<file path="src/rtl/mult_test_ctrl_pkg.sv">
// Shared types and defaults for the multiplier test sequencer.
package mult_test_ctrl_pkg;

  // Sequencer states; the encoding is shown directly on the stage LEDs.
  typedef enum logic [1:0] {
    S_A    = 2'd0,
    S_B    = 2'd1,
    S_CALC = 2'd2,
    S_SHOW = 2'd3
  } state_t;

  localparam int DEF_WIDTH   = 8;
  localparam int DEF_LATENCY = 4;

endpackage

</file>
<file path="src/rtl/mult_test_ctrl_btn_edge.sv">
// Raw push-button sampler: three-deep history, one-cycle pulse on a rising edge.
module btn_edge (
  input  logic clk,
  input  logic rst,
  input  logic in,
  output logic pulse
);

  logic [2:0] hist_q;
  logic [2:0] hist_d;

  // Shift the raw level in; the first stage doubles as a metastability guard.
  always_comb begin
    hist_d = {hist_q[1:0], in};
  end

  // History register, cleared so a button held through reset does not fire.
  always_ff @(posedge clk or posedge rst) begin
    if (rst) begin
      hist_q <= 3'b000;
    end else begin
      hist_q <= hist_d;
    end
  end

  // Pulse only on the 0->1 transition, so a held button fires once.
  assign pulse = hist_q[1] & ~hist_q[2];

endmodule

</file>
<file path="src/rtl/mult_test_ctrl.sv">
// Operator sequencer: enter A, enter B, wait for the multiplier, show the product.
module mult_test_ctrl
  import mult_test_ctrl_pkg::*;
#(
  parameter int WIDTH   = DEF_WIDTH,
  parameter int LATENCY = DEF_LATENCY
) (
  input  logic                 clk,
  input  logic                 rst,
  input  logic                 btn_next,
  input  logic                 btn_clear,
  input  logic [WIDTH-1:0]     sw,
  input  logic [2*WIDTH-1:0]   product,
  output logic [WIDTH-1:0]     op_a,
  output logic [WIDTH-1:0]     op_b,
  output logic [2*WIDTH-1:0]   result,
  output logic [1:0]           stage,
  output logic                 busy,
  output logic                 result_valid
);

  localparam int               CNT_W    = $clog2(LATENCY + 1);
  localparam logic [CNT_W-1:0] CNT_LAST = CNT_W'(LATENCY - 1);

  logic next_p;
  logic clear_p;

  state_t             state_q,  state_d;
  logic [CNT_W-1:0]   cnt_q,    cnt_d;
  logic [WIDTH-1:0]   op_a_q,   op_a_d;
  logic [WIDTH-1:0]   op_b_q,   op_b_d;
  logic [2*WIDTH-1:0] result_q, result_d;

  btn_edge u_next_edge (
    .clk   (clk),
    .rst   (rst),
    .in    (btn_next),
    .pulse (next_p)
  );

  btn_edge u_clear_edge (
    .clk   (clk),
    .rst   (rst),
    .in    (btn_clear),
    .pulse (clear_p)
  );

  // Next-state logic; clear wins over next, and next is ignored while computing.
  always_comb begin
    state_d  = state_q;
    cnt_d    = cnt_q;
    op_a_d   = op_a_q;
    op_b_d   = op_b_q;
    result_d = result_q;
    if (clear_p) begin
      state_d  = S_A;
      cnt_d    = '0;
      op_a_d   = '0;
      op_b_d   = '0;
      result_d = '0;
    end else begin
      unique case (state_q)
        S_A: begin
          if (next_p) begin
            op_a_d  = sw;
            state_d = S_B;
          end
        end
        S_B: begin
          if (next_p) begin
            op_b_d  = sw;
            cnt_d   = '0;
            state_d = S_CALC;
          end
        end
        S_CALC: begin
          // Operands have been stable for LATENCY cycles on the capture edge.
          if (cnt_q == CNT_LAST) begin
            result_d = product;
            state_d  = S_SHOW;
          end else begin
            cnt_d = cnt_q + CNT_W'(1);
          end
        end
        S_SHOW: begin
          if (next_p) begin
            state_d = S_A;
          end
        end
        default: state_d = S_A;
      endcase
    end
  end

  // State, counter and operand/result registers.
  always_ff @(posedge clk or posedge rst) begin
    if (rst) begin
      state_q  <= S_A;
      cnt_q    <= '0;
      op_a_q   <= '0;
      op_b_q   <= '0;
      result_q <= '0;
    end else begin
      state_q  <= state_d;
      cnt_q    <= cnt_d;
      op_a_q   <= op_a_d;
      op_b_q   <= op_b_d;
      result_q <= result_d;
    end
  end

  assign op_a         = op_a_q;
  assign op_b         = op_b_q;
  assign result       = result_q;
  assign stage        = state_q;
  assign busy         = (state_q == S_CALC);
  assign result_valid = (state_q == S_SHOW);

endmodule

</file>
<file path="config.mk">
export PLATFORM = asap7
export DESIGN_NAME = mult_test_ctrl
export DESIGN_NICKNAME = d
export VERILOG_FILES = /design/src/rtl/mult_test_ctrl_pkg.sv /design/src/rtl/mult_test_ctrl_btn_edge.sv /design/src/rtl/mult_test_ctrl.sv
export SDC_FILE = /design/constraint.sdc
export NUM_CORES = 1
export LEC_CHECK = 0
export BUFFER_PORTS_ARGS = -buffer_cell BUFx2_ASAP7_75t_R
export CAP_MARGIN = 0
export CORE_UTILIZATION = 52
export CORNER = BC
export CTS_CLUSTER_DIAMETER = 8
export DETAILED_ROUTE_END_ITERATION = 16
export MAX_ROUTING_LAYER = M5
export PLACE_DENSITY = 0.91
export SYNTH_ARGS = -nofsm -noshare
export SYNTH_HDL_FRONTEND = slang
export SYNTH_SLANG_ARGS = --single-unit
</file>
<file path="constraint.sdc">
# times in ps, capacitances in fF
create_clock -name clk -period 170 [get_ports clk]
set_input_delay 25.5 -clock clk [delete_from_list [all_inputs] [get_ports clk]]
set_output_delay 25.5 -clock clk [all_outputs]
set_load 0.5 [all_outputs]
</file>
==> results.toml, run 1 <==
[run_status]
status = "finished clean"

[critical_path]
required_ps = 145
worst_setup_path_end_kind = "output port"
critPathMaxFanout = 5
path_class = "flip-flop to output port"
cp-start-kind = "flip-flop"
worstPathArrival_ps = 144

[global_route]
m4_usage = 0.03329
use_m2 = 0.1598
grt_pass1_wl_um = 890
grt_pass1_vias = 2020
gr-total-overflow = 0
grt_use_total = 0.1061
grt_busiest_layer = "M3"
grt_max_degree = 33
m3_usage = 0.1753

[cts]
clockBufferDepth = 2
cts_tree = "built"
cts_buffers = 5
root_buffer = "BUFx2"
insertion_delay_ps = 39
clkTransAtPathRegs_ps = 27
htreeDepth = 2
cts_sinks = 43

[logic_synthesis]
postSynthAreaPerCell_um2 = 0.1600
ys_seq_elements = 43
ys_seq_area_frac = 0.5991
ys_warn_count = 1
synth.distinct_cells = 27
ys.flop_type = "DFFASRHQNx1"
async_flop_share = 1.000
synth_cells = 170
syn_area_um2 = 27.21

[layout]
fill_cells = 244
diodes = 0
final_util = 0.7461
final_cell_mix = "BUFx2 (88), DFFASRHQNx1 (43), TIEHIx1 (43), INVx1 (40), AO21x1 (17)"
area_growth_pct = 38.27
final_common_cell = "BUFx2"
nets = 333
drive_gt1_frac = 0.4262

[route]
num_vias = 2081
post_drt_wl_per_cell_um = 1.555
first_pass_iters = 4
final_antenna_net_count = 0
drt_wl_total_um = 555
drc = 0
vias_per_cell = 5.829
initialDrtViolationCount = 45

[floorplan]
initial_core_util = 0.5396
ios = 64
rows = 26
core_area_um2 = 50.42
fp.dieH_um = 9.233
die_area_um2 = 85.25
fp.dieW_um = 9.233

[timing]
fmax_mhz = 5916
post-route-period-util = 0.9943
clock_skew_ps = 3.723
rsz0062_at_grt = "true"
setup_viol_count_final = 0
hold_viol = 0
slew-limit-headroom = 0.7509
min_period_ps = 169.0
tightest_slew_ps = 79.72
slew_violations = 0

[place]
gp_congestion = 0.5985
portBuffers = 63
hpwlAfterDp_um = 423.5

[power]
leakage_nw = 17.34
ir_worst_vdd_v = 0.005530
powerDensity_nw_per_um2 = 17790
finalPower_mw = 0.6691

[run]
maxCapViolations = 0

[worst_hold_path]
holdCritPathClass = "primary input to flip-flop"
synth_stat cells (2+ instances only):
master       number  area share
AND4x1            3       0.011
AND2x2            6       0.019
AO22x2           10       0.054
AND2x4            2       0.011
AO21x1           17       0.055
NOR2x1            4       0.013
AO22x1            6       0.029
OA211x2           2      0.0086
BUFx2             4       0.011
INVx1            40       0.064
BUFx6f            2       0.011
AO32x1            2      0.0086
AND3x1           16       0.051
DFFASRHQNx1      43        0.60
worst paths after layout:
check | start | end | slack (ps) | depth (start not counted)
worst min register to register | u_next_edge.hist_q[0] | u_next_edge.hist_q[1] | 31 | 1
max in group asynchronous | rst | op_b[0] | 101 | 4
worst max register to register | stage[1] | result[14] | 1 | 5
min in group asynchronous | rst | result[14] | 11 | 3
worst min-delay path | sw[7] | op_b[7] | 5 | 3
worst max-delay path | stage[1] | busy | 1 | 3
through the flow:
stage          instance area (um2)  setup TNS (ps)  setup slack, ps  hold WS [ps]  std cells
2_1_floorplan                29.04               0            3.057         15.53        212
3_3_place_gp                 35.12               0            1.274         26.56        326
3_5_place_dp                 35.12          -15.45           -2.901         26.73        326
4_1_cts                      37.46               0         0.008021         5.126        356
5_1_grt                      37.62          -41.02           -5.305         3.120        357
6_report                     37.62               0           0.9697         5.262        357
flip-flops by register name, indices dropped and copies added, names as in the netlist:
name                 flops
op_a                     8
result                  16
u_next_edge.hist_q       3
stage                    2
op_b                     8
u_clear_edge.hist_q      3
cnt_q                    3
critical path: stages, from the launching register on:
cell and delay (ps):
DFFASRHQNx1 61, INVx3 14, AND2x4 17, BUFx3 12
cells by family after synthesis:
logic type | after synthesis | share of synthesized area
AO/OA/AOI/OAI | 42 | 0.1849
other | 1 | 0.001608
buffers and inverters | 50 | 0.09700
flip-flops | 43 | 0.5991
AND/OR/NAND/NOR | 34 | 0.1174
cell type report:
cell class | instances | area, um2 | area share
Sequential cell | 43 | 16.30 | 0.4333
Clock buffer | 6 | 0.4374 | 0.01163
Clock inverter | 1 | 0.07290 | 0.001938
Timing Repair Buffer | 93 | 7.144 | 0.1899
Tie cell | 43 | 1.881 | 0.05000
Multi-Input combinational cell | 76 | 8.296 | 0.2205
Tap cell | 52 | 1.516 | 0.04031
Inverter | 43 | 1.968 | 0.05233
what timing repair did:
action / CTS / global route
hold buffers: 21 / 0
pin swaps: 0 / 2
gates resized for setup: 1 / 4
setup endpoints to repair: 27 / 26
endpoints found under the hold margin: 29 / 0
setup buffers: 2 / 1
gates cloned: 0 / 0
layer usage:
layer,wire (um),vias to the layer above
M3,286,159
M1,-,776
M7,0,-
M6,0,0
M2,181,1102
M5,28,0
M4,58,44
power by group:
part | total (mW) | internal [mW] | switching, mW
registers | 0.307 | 0.291 | 0.0164
clock network | 0.168 | 0.0508 | 0.117
logic | 0.194 | 0.102 | 0.0923
Power figures use the tool's default switching activity.
==> inputs of run 2 (changes only) <==
--- a/config.mk
+++ b/config.mk
@@ -7,12 +7,12 @@
 export LEC_CHECK = 0
 export BUFFER_PORTS_ARGS = -buffer_cell BUFx2_ASAP7_75t_R
 export CAP_MARGIN = 0
-export CORE_UTILIZATION = 52
+export CORE_UTILIZATION = 48
 export CORNER = BC
 export CTS_CLUSTER_DIAMETER = 8
 export DETAILED_ROUTE_END_ITERATION = 16
 export MAX_ROUTING_LAYER = M5
-export PLACE_DENSITY = 0.91
+export PLACE_DENSITY = 0.86
 export SYNTH_ARGS = -nofsm -noshare
 export SYNTH_HDL_FRONTEND = slang
 export SYNTH_SLANG_ARGS = --single-unit
==> run 2 against run 1 <==
- sequential power about the same
- clock power about the same
- critical path type unchanged
- global-route usage decreased by 0.62 points
- worst setup slack improved by 1.6 ps
- critical path depth unchanged
- clock-buffer cell count unchanged
- non-clock buffer count unchanged
- first-iteration DRC count decreased by 11%
- sequential share of layout area about the same
- sequential cell count unchanged
- wire length decreased by 2.2%
==> results.toml, run 2 (synthesis gave the netlist of run 1 again) <==
[place]
portBuffers = 63
gp_congestion = 0.5774
hpwlAfterDp_um = 414.7

[layout]
final_util = 0.6919
diodes = 0
largest_register_ffs = 16
area_growth_pct = 38.16
final_common_cell = "BUFx2"
final_cell_mix = "BUFx2 (88), DFFASRHQNx1 (43), TIEHIx1 (43), INVx1 (40), AO21x1 (17)"
nets = 333
drive_gt1_frac = 0.4230

[global_route]
grt_max_degree = 44
grt_use_total = 0.09990
gr-total-overflow = 0
grt_pass1_vias = 1934
grt_pass1_wl_um = 868

[critical_path]
critPathMaxFanout = 4
rrSetupSlack_ps = 3
crit_cells = 3
r2r_cells = 6
path_class = "flip-flop to output port"
worst_setup_path_end_kind = "output port"
worstPathArrival_ps = 142
cp-start-kind = "flip-flop"
slowest_stage = "DFFASRHQNx1"
crit_family = "flip-flops"
max_stage_delay_ps = 58
worstSetupStartpoint = "stage[1]"
r2r-start = "stage[0]"
cp_common_cell = "BUFx3"
path_cells = "BUFx3 -> NOR2x1 -> BUFx3"
path_buf_inv = 2
required_ps = 145

[floorplan]
fp.dieH_um = 9.528
fp.dieW_um = 9.528
initial_core_util = 0.5008
rows = 27
ios = 64
core_area_um2 = 54.33
die_area_um2 = 90.78

[worst_hold_path]
min_path_cells = 3
hold_start = "sw[6]"
holdCritPathClass = "primary input to flip-flop"

[route]
dr_wl_m3_um = 266
first_pass_iters = 4
num_vias = 2009
drt_wl_total_um = 543
vias_per_cell = 5.596
initialDrtViolationCount = 40
final_antenna_net_count = 0
m4_length_um = 62
wl_m2_um = 180
drc = 0
post_drt_wl_per_cell_um = 1.513

[timing]
setup_viol_count_final = 0
slew_violations = 0
hold_viol = 0
holdWs_ps = 4.943
clock_skew_ps = 3.671
slew-limit-headroom = 0.6932
rsz0062_at_grt = "true"
post-route-period-util = 0.9847
min_period_ps = 167.4
fmax_mhz = 5974
tightest_slew_ps = 98.17
fin_tns_setup_ps = 0

[cts]
insertion_delay_ps = 39
clkTransAtPathRegs_ps = 28
htreeDepth = 2
clockBufferDepth = 2
root_buffer = "BUFx2"
cts_buffers = 5
cts_tree = "built"
cts_sinks = 43

[power]
finalPower_mw = 0.6678
leakage_nw = 17.25
powerDensity_nw_per_um2 = 17770
ir_worst_vdd_v = 0.004628

[run]
maxCapViolations = 0

[run_status]
status = "finished clean"
[run 2: changes by cell type in the layout (fill, tap and decap cells not counted)]
cell,previous run,this run
NOR2x1,3,4
BUFx3,7,8
BUFx4f,1,0
NOR2x2,2,1
[run 2: worst register-to-register path, stage delays in order (launching register included)]
cell and delay (ps):
DFFASRHQNx1 46, BUFx6f 18, INVx4 7, AND4x2 32
BUFx3 21, AND3x1 20, AO21x1 12
[run 2: path summary, 6_finish.rpt]
path / end
max: result_valid
min: op_a[6]
max reg2reg: op_b[4]
min reg2reg: u_clear_edge.hist_q[1]
max in group asynchronous: result[2]
min in group asynchronous: result[0]
[run 2: repair_timing]
item / CTS / global route
endpoints found under the hold margin: 18 / 0
setup buffers: 1 / 1
hold buffers: 20 / 0
pin swaps: 0 / 1
gates resized for setup: 0 / 2
setup endpoints to repair: 9 / 9
[run 2: cell type report]
cell class / instances / area, um2
Sequential cell: 43 / 16.30
Tap cell: 54 / 1.575
Clock inverter: 1 / 0.07290
Timing Repair Buffer: 93 / 7.115
Tie cell: 43 / 1.881
Multi-Input combinational cell: 76 / 8.238
Clock buffer: 6 / 0.4374
Inverter: 43 / 1.968
Fill cell: 291 / 16.74
[run 2: through the flow]
step / instance area, um2 / cells / worst slack [ps]
global placement: 35.36 / 330 / 1.507
CTS: 37.47 / 358 / 1.529
detailed placement: 35.36 / 330 / -2.052
floorplan: 29.04 / 212 / 3.057
global route: 37.59 / 359 / -1.118
finish: 37.59 / 359 / 2.600
[run 2: routing by layer]
layer | share of wire | up-vias | GRT usage
M7 | 0 | - | -
M6 | 0 | 0 | -
M5 | 0.061 | 0 | 0.03071
M4 | 0.11 | 44 | 0.02986
M3 | 0.49 | 136 | 0.1591
M2 | 0.33 | 1053 | 0.1551
M1 | - | 776 | -
[run 2: power breakdown]
part / internal [mW] / switching [mW]
clock network: 0.0508 / 0.119
registers: 0.291 / 0.0158
logic: 0.100 / 0.0914
total: 0.442 / 0.226
